===== src/rtl/bp_pkg.sv =====
// Shared types and counter constants for the BTB branch predictor.
// Default sizes here match the core; the predictor re-derives widths from its own parameters.
package bp_pkg;

  localparam int unsigned BP_DW      = 32;
  localparam int unsigned BP_ENTRIES = 16;
  localparam int unsigned BP_CTR_W   = 2;
  localparam int unsigned BP_IDX     = $clog2(BP_ENTRIES);

  typedef logic [BP_CTR_W-1:0] ctr_t;

  typedef struct packed {
    logic                      valid;
    logic [BP_DW-BP_IDX-3:0]   tag;
    logic [BP_DW-1:0]          target;
    ctr_t                      ctr;
  } btb_entry_t;

  // Weak-taken: MSB set, rest clear. Weak-not-taken: MSB clear, rest set.
  function automatic logic [31:0] ctr_weak_t(input int unsigned w);
    return 32'd1 << (w - 1);
  endfunction

  function automatic logic [31:0] ctr_weak_nt(input int unsigned w);
    return (32'd1 << (w - 1)) - 32'd1;
  endfunction

endpackage


===== src/rtl/bp_if.sv =====
// Fetch-lookup and EX-resolution signals between the pipeline and the branch predictor.
interface bp_if #(parameter int unsigned DATA_WIDTH = 32);

  logic [DATA_WIDTH-1:0] PCF;
  logic                  PredTakenF;
  logic [DATA_WIDTH-1:0] PredTargetF;
  logic                  UpdateE;
  logic                  JumpE;
  logic [DATA_WIDTH-1:0] PCE;
  logic                  TakenE;
  logic [DATA_WIDTH-1:0] TargetE;
  logic                  PredTakenE;
  logic [DATA_WIDTH-1:0] PredTargetE;
  logic                  MispredictE;
  logic [DATA_WIDTH-1:0] RedirectPCE;
  logic [31:0]           BranchCnt;
  logic [31:0]           MissCnt;

  modport slave (
    input  PCF, UpdateE, JumpE, PCE, TakenE, TargetE, PredTakenE, PredTargetE,
    output PredTakenF, PredTargetF, MispredictE, RedirectPCE, BranchCnt, MissCnt
  );

  modport master (
    output PCF, UpdateE, JumpE, PCE, TakenE, TargetE, PredTakenE, PredTargetE,
    input  PredTakenF, PredTargetF, MispredictE, RedirectPCE, BranchCnt, MissCnt
  );

endinterface


===== src/rtl/bp_sat_ctr.sv =====
// Next-state for an n-bit saturating direction counter (force-max for unconditional jumps).
module bp_sat_ctr #(
  parameter int unsigned W = 2
) (
  input  logic [W-1:0] ctr_i,
  input  logic         inc_i,
  input  logic         force_max_i,
  output logic [W-1:0] ctr_o
);

  localparam logic [W-1:0] MAX = '1;

  always_comb begin
    ctr_o = ctr_i;
    if (force_max_i)
      ctr_o = MAX;
    else if (inc_i) begin
      if (ctr_i != MAX) ctr_o = ctr_i + W'(1);
    end else if (ctr_i != '0)
      ctr_o = ctr_i - W'(1);
  end

endmodule


===== src/rtl/branch_predictor.sv =====
// Direct-mapped BTB with saturating counters: async lookup at IF, update and
// misprediction detection at EX, plus saturating branch/miss perf counters.
module branch_predictor
  import bp_pkg::*;
#(
  parameter int unsigned DATA_WIDTH = BP_DW,
  parameter int unsigned ENTRIES    = BP_ENTRIES,
  parameter int unsigned CTR_WIDTH  = BP_CTR_W
) (
  input logic clk,
  input logic rst,
  bp_if.slave bus
);

  localparam int unsigned IDX_BITS = $clog2(ENTRIES);
  localparam int unsigned TAG_BITS = DATA_WIDTH - IDX_BITS - 2;

  typedef logic [CTR_WIDTH-1:0] lctr_t;
  typedef struct packed {
    logic                  valid;
    logic [TAG_BITS-1:0]   tag;
    logic [DATA_WIDTH-1:0] target;
    lctr_t                 ctr;
  } entry_t;

  localparam lctr_t  WEAK_T    = lctr_t'(ctr_weak_t(CTR_WIDTH));
  localparam lctr_t  WEAK_NT   = lctr_t'(ctr_weak_nt(CTR_WIDTH));
  localparam entry_t RST_ENTRY = '{valid: 1'b0, tag: '0, target: '0, ctr: WEAK_NT};

  entry_t btb_q [ENTRIES];

  // Fetch-side lookup: purely combinational off the flop array.
  logic [IDX_BITS-1:0] idx_f;
  logic [TAG_BITS-1:0] tag_f;
  entry_t              ent_f;
  logic                hit_f;

  assign idx_f = bus.PCF[IDX_BITS+1:2];
  assign tag_f = bus.PCF[DATA_WIDTH-1:IDX_BITS+2];
  assign ent_f = btb_q[idx_f];
  assign hit_f = ent_f.valid && (ent_f.tag == tag_f);

  assign bus.PredTakenF  = hit_f & ent_f.ctr[CTR_WIDTH-1];
  assign bus.PredTargetF = hit_f ? ent_f.target : '0;

  // Resolution side.
  logic [IDX_BITS-1:0] idx_e;
  logic [TAG_BITS-1:0] tag_e;
  entry_t              ent_e;
  entry_t              ent_d;
  logic                hit_e;
  logic                wr_en;
  lctr_t               ctr_nxt;

  assign idx_e = bus.PCE[IDX_BITS+1:2];
  assign tag_e = bus.PCE[DATA_WIDTH-1:IDX_BITS+2];
  assign ent_e = btb_q[idx_e];
  assign hit_e = ent_e.valid && (ent_e.tag == tag_e);

  bp_sat_ctr #(.W(CTR_WIDTH)) u_sat_ctr (
    .ctr_i       (ent_e.ctr),
    .inc_i       (bus.TakenE),
    .force_max_i (bus.JumpE),
    .ctr_o       (ctr_nxt)
  );

  assign bus.MispredictE = bus.UpdateE &
                           ((bus.TakenE != bus.PredTakenE) |
                            (bus.TakenE & bus.PredTakenE & (bus.TargetE != bus.PredTargetE)));
  assign bus.RedirectPCE = bus.TakenE ? bus.TargetE : bus.PCE + DATA_WIDTH'(4);

  always_comb begin
    wr_en = 1'b0;
    ent_d = ent_e;
    if (bus.UpdateE) begin
      if (hit_e) begin
        wr_en     = 1'b1;
        ent_d.ctr = ctr_nxt;
        if (bus.TakenE) ent_d.target = bus.TargetE;
      end else if (bus.TakenE) begin
        // Allocation overwrites whatever aliased into this slot.
        wr_en        = 1'b1;
        ent_d.valid  = 1'b1;
        ent_d.tag    = tag_e;
        ent_d.target = bus.TargetE;
        ent_d.ctr    = bus.JumpE ? '1 : WEAK_T;
      end
    end
  end

  always_ff @(posedge clk) begin
    if (rst) begin
      for (int i = 0; i < int'(ENTRIES); i++) btb_q[i] <= RST_ENTRY;
    end else if (wr_en) begin
      btb_q[idx_e] <= ent_d;
    end
  end

  // Perf counters.
  logic [31:0] branch_cnt_q, branch_cnt_d;
  logic [31:0] miss_cnt_q, miss_cnt_d;

  always_comb begin
    branch_cnt_d = branch_cnt_q;
    miss_cnt_d   = miss_cnt_q;
    if (bus.UpdateE && branch_cnt_q != '1)     branch_cnt_d = branch_cnt_q + 32'd1;
    if (bus.MispredictE && miss_cnt_q != '1)   miss_cnt_d   = miss_cnt_q + 32'd1;
  end

  always_ff @(posedge clk) begin
    if (rst) begin
      branch_cnt_q <= '0;
      miss_cnt_q   <= '0;
    end else begin
      branch_cnt_q <= branch_cnt_d;
      miss_cnt_q   <= miss_cnt_d;
    end
  end

  assign bus.BranchCnt = branch_cnt_q;
  assign bus.MissCnt   = miss_cnt_q;

  logic unused_pc_lsb;
  assign unused_pc_lsb = ^{bus.PCF[1:0], bus.PCE[1:0]};

endmodule


===== src/flat_wrapper.sv =====
// flat-port wrapper written by rule: the top's interface ports become plain ports
module branch_predictor_flat import bp_pkg::*;
#(
  parameter int unsigned DATA_WIDTH = BP_DW,
  parameter int unsigned ENTRIES    = BP_ENTRIES,
  parameter int unsigned CTR_WIDTH  = BP_CTR_W
)
  (clk, rst, bus_PCF, bus_UpdateE, bus_JumpE, bus_PCE, bus_TakenE, bus_TargetE, bus_PredTakenE, bus_PredTargetE, bus_PredTakenF, bus_PredTargetF, bus_MispredictE, bus_RedirectPCE, bus_BranchCnt, bus_MissCnt);
  bp_if #(.DATA_WIDTH(DATA_WIDTH)) bus_i ();
  input logic clk;
  input logic rst;
  input wire logic [$bits(bus_i.PCF)-1:0] bus_PCF;
  input wire logic [$bits(bus_i.UpdateE)-1:0] bus_UpdateE;
  input wire logic [$bits(bus_i.JumpE)-1:0] bus_JumpE;
  input wire logic [$bits(bus_i.PCE)-1:0] bus_PCE;
  input wire logic [$bits(bus_i.TakenE)-1:0] bus_TakenE;
  input wire logic [$bits(bus_i.TargetE)-1:0] bus_TargetE;
  input wire logic [$bits(bus_i.PredTakenE)-1:0] bus_PredTakenE;
  input wire logic [$bits(bus_i.PredTargetE)-1:0] bus_PredTargetE;
  output wire logic [$bits(bus_i.PredTakenF)-1:0] bus_PredTakenF;
  output wire logic [$bits(bus_i.PredTargetF)-1:0] bus_PredTargetF;
  output wire logic [$bits(bus_i.MispredictE)-1:0] bus_MispredictE;
  output wire logic [$bits(bus_i.RedirectPCE)-1:0] bus_RedirectPCE;
  output wire logic [$bits(bus_i.BranchCnt)-1:0] bus_BranchCnt;
  output wire logic [$bits(bus_i.MissCnt)-1:0] bus_MissCnt;
  assign bus_i.PCF = bus_PCF;
  assign bus_i.UpdateE = bus_UpdateE;
  assign bus_i.JumpE = bus_JumpE;
  assign bus_i.PCE = bus_PCE;
  assign bus_i.TakenE = bus_TakenE;
  assign bus_i.TargetE = bus_TargetE;
  assign bus_i.PredTakenE = bus_PredTakenE;
  assign bus_i.PredTargetE = bus_PredTargetE;
  assign bus_PredTakenF = bus_i.PredTakenF;
  assign bus_PredTargetF = bus_i.PredTargetF;
  assign bus_MispredictE = bus_i.MispredictE;
  assign bus_RedirectPCE = bus_i.RedirectPCE;
  assign bus_BranchCnt = bus_i.BranchCnt;
  assign bus_MissCnt = bus_i.MissCnt;
  branch_predictor #(.DATA_WIDTH(DATA_WIDTH), .ENTRIES(ENTRIES), .CTR_WIDTH(CTR_WIDTH)) u_core (.clk(clk), .rst(rst), .bus(bus_i));
endmodule

===== config.mk =====
export PLATFORM = ihp-sg13g2
export DESIGN_NAME = branch_predictor_flat
export DESIGN_NICKNAME = d
export VERILOG_FILES = /design/src/rtl/bp_pkg.sv /design/src/rtl/bp_if.sv /design/src/rtl/bp_sat_ctr.sv /design/src/rtl/branch_predictor.sv /design/src/flat_wrapper.sv
export SDC_FILE = /design/constraint.sdc
export NUM_CORES = 2
export LEC_CHECK = 0
export ABC_AREA = 1
export ABC_CLOCK_PERIOD_IN_PS = 4140
export BUFFER_PORTS_ARGS = -buffer_cell sg13g2_buf_2
export CAP_MARGIN = 25
export CELL_PAD_IN_SITES_DETAIL_PLACEMENT = 0
export CELL_PAD_IN_SITES_GLOBAL_PLACEMENT = 2
export CORE_UTILIZATION = 41
export CTS_BUF_LIST = sg13g2_buf_4 sg13g2_buf_8
export CTS_CLUSTER_DIAMETER = 80
export DETAILED_ROUTE_END_ITERATION = 6
export MAX_ROUTING_LAYER = Metal4
export PLACE_DENSITY = 0.81
export SLEW_MARGIN = 20
export SYNTH_ARGS = -nofsm -noshare
export SYNTH_HDL_FRONTEND = slang
export SYNTH_SLANG_ARGS = --single-unit

===== constraint.sdc =====
create_clock -name clk -period 4.14 [get_ports clk]
set_clock_uncertainty 0.15 [all_clocks]
set_input_delay 0.828 -clock clk [delete_from_list [all_inputs] [get_ports clk]]
set_output_delay 0.828 -clock clk [all_outputs]
set_load 0.01 [all_outputs]

==> run metrics <==
status finished, violations left; failing checks max-fanout violations, negative setup slack; post-layout util 52.0%; largest area contributor in the netlist dfrbpq_1; post-route setup slack -40.6 ps; WL/cell 37.5 microns; I/O Buffers 261; relative slew slack 73.6%; Hold Fails Final Rpt 0; setup_tns -66.3 ps; Residual DRC 0; initial antenna violation count 1; first-pass GRT wire length 530000 microns; nets 10200; RR Endpoint u_core.btb_q[10][15]; fin cells 10100; Worst-path clk slew 30 ps; Leak 8550 nW; Pins Over Slew Limit 0; Placed Cells 9859; maximum clock rate 0.239 GHz; crit end category primary output; largest net degree at the start of global routing 17; final worst path period share 101%; Vias/cell 6.22; die width 549 microns; number of inserted diodes 0; CTS tree built; Seq/Total Area, Yosys 47.0%; I/O pin count 264; GRT overflow 0; cts bufs inserted 186; Max-cap violations 0; number of clock sinks 1040; Worst-Margin Slew 661 ps; Worst Hold Depth 2; Post-Syn Area 0.108 sq mm; Critical Path RT 3160 ps; CTS Hold Bufs 0; Rows 135; CTS H-tree lvls 5; Crit Reg-Reg Startpoint u_core.btb_q[12][54]; Die Ht 549 microns; share of cells above drive strength 1 12.3%; Antenna Nets Post-Route 0; First-pass DRT Iterations 5; overall power 0.0222 W; CP Max Fanout 2; 1st-iter DRT viols 5018; RSZ-0062 raised after global routing true; worst reg2reg path depth 18; synthesis-stage register bit count 1040; fillers 15600; area grow syn2layout 25.7%; Max Root-Sink Buffers 4; HPWL after DPL 298000 microns; Worst Path Class, Setup input port to primary output; Initial Utilization 41.4%; Die Area 0.302 sq mm; number of global-route vias before repair 61300; max-fanout violation count 1; Post-synth top flop dfrbpq_1; min-delay src u_core.btb_q[14][0]; Final Critical Period 4180 ps; drt total wl 380000 microns; CP Launch Type input port; Pwr Density 163 mW/mm^2; Skew-Pair Late Insertion Delay 510 ps; tap cells 0; yosys warns 1; GRT Total Usage 21.8%; top post-synthesis cells by count 1550 x nand2_1, 1395 x o21ai_1, 1096 x inv_1, 1040 x dfrbpq_1, 619 x a21oi_1; post-synth cell types 36; Hold Crit Class flip-flop to flip-flop; critical path arrival 3200 ps; Mapped Cells 7962; worst reg2reg setup slack 930 ps; Root Buffer buf_8; hold endpoint u_core.btb_q[14][0]; worst vdd ir 10.0 mV; pre-CTS WS -536 ps; Worst Setup SP bus_PCE[2]; setup violators final 3; top-area cell type share of the netlist area 47.0%; core area 0.262 sq mm; most frequent cell after synthesis nand2_1; Avg Cell Area, Syn 13.6 sq um; top area cells in the synthesized netlist dfrbpq_1 47%, o21ai_1 12%, nand2_1 10%, a22oi_1 5.6%, inv_1 5.5%; via count 63100; routability-driven placement congestion ratio 0.685
## area by class of cell
type / count / area (sq um) / area share, %
Clock buffer: 198 / 4670 / 3.43
Clock inverter: 26 / 180 / 0.132
Inverter: 1101 / 6040 / 4.43
Multi-Input combinational cell: 5063 / 44900 / 32.9
Sequential cell: 1040 / 50900 / 37.4
Tie cell: 1040 / 7550 / 5.54
Timing Repair Buffer: 1680 / 22100 / 16.2
## logic make-up (layout without fill, tap and decap cells)
group,Yosys count,in the layout,share of synthesized area [%]
compound gates,2599,2599,22.8
simple gates,2412,2412,17.6
buf+inv,1858,3005,11.9
flops,1040,1040,47.0
xor+xnor,52,52,0.696
other cells,1,1040,0.00669
## through the flow
step	hold WS, ps	area (sq um)
after CTS	155	136000
after detailed placement	144	130000
after global placement	131	130000
after global routing	165	136000
final	155	136000
after floorplan	132	116000
## worst max-delay path by stage
stage / endpoint / slack (ps)
2_1_floorplan: bus_RedirectPCE[31] / 470
4_1_cts: bus_RedirectPCE[31] / -80
6_report: bus_RedirectPCE[31] / -40
3_3_place_gp: bus_PredTargetF[21] / -500
5_1_grt: bus_RedirectPCE[31] / -210
3_5_place_dp: bus_PredTargetF[21] / -540
## layout by cell type (no fill, tap or decap), types with 4 or more instances in the layout
cell / n
a22oi_1: 559
nand2_2: 19
nand2b_1: 4
or4_1: 5
nor3_1: 43
nor4_1: 35
nor3_2: 19
buf_4: 92
nor2_2: 6
nor2b_1: 30
buf_16: 107
a221oi_1: 7
a21o_1: 17
xor2_1: 12
inv_2: 19
and3_1: 6
nor2_1: 170
buf_1: 749
nand4_1: 21
xnor2_1: 40
and2_1: 7
tiehi: 1040
nand3_1: 500
a21oi_2: 43
dfrbpq_1: 1040
nand2_1: 1537
o21ai_1: 1395
a21oi_1: 578
buf_8: 462
inv_4: 5
buf_2: 468
inv_1: 1101
## worst max-delay path, stage by stage
cell,delay (ps)
buf_8,60
nand2_2,70
nor2_2,150
nand4_1,180
nor3_2,110
nand4_1,130
buf_2,120
nor3_2,160
buf_8,130
nand4_1,140
nor3_2,150
nand3_1,150
nor3_2,90
nand3_1,90
buf_4,100
nor3_2,80
nand3_1,110
nand2_2,110
nand2_2,120
nand2_2,60
buf_8,80
## power breakdown
group	switching [W]	total [W]	internal, W
Combinational	0.00138	0.00206	0.000680
Sequential	0.0000206	0.0136	0.0136
Clock	0.00298	0.00654	0.00356
Total	0.00437	0.0222	0.0179
## state kept, by name, indices dropped and copies added, names as in the netlist
name,flops
u_core.btb_q,976
u_core.bus.BranchCnt,32
u_core.bus.MissCnt,32
## per-layer routing
metal	vias up	track usage [%]	wire [microns]
Metal5	-	-	0
Metal4	0	0.497	21100
Metal3	2530	27.1	181000
Metal2	30000	36.5	179000
Metal1	30600	-	-
## what timing repair did
item | in CTS | in global routing
hold endpoints to repair | 0 | 0
setup buffers | 44 | 35
gates resized for setup | 100 | 69
setup endpoints to repair | 35 | 112
pin swaps | 30 | 31
(Power assumes the default switching activity.)
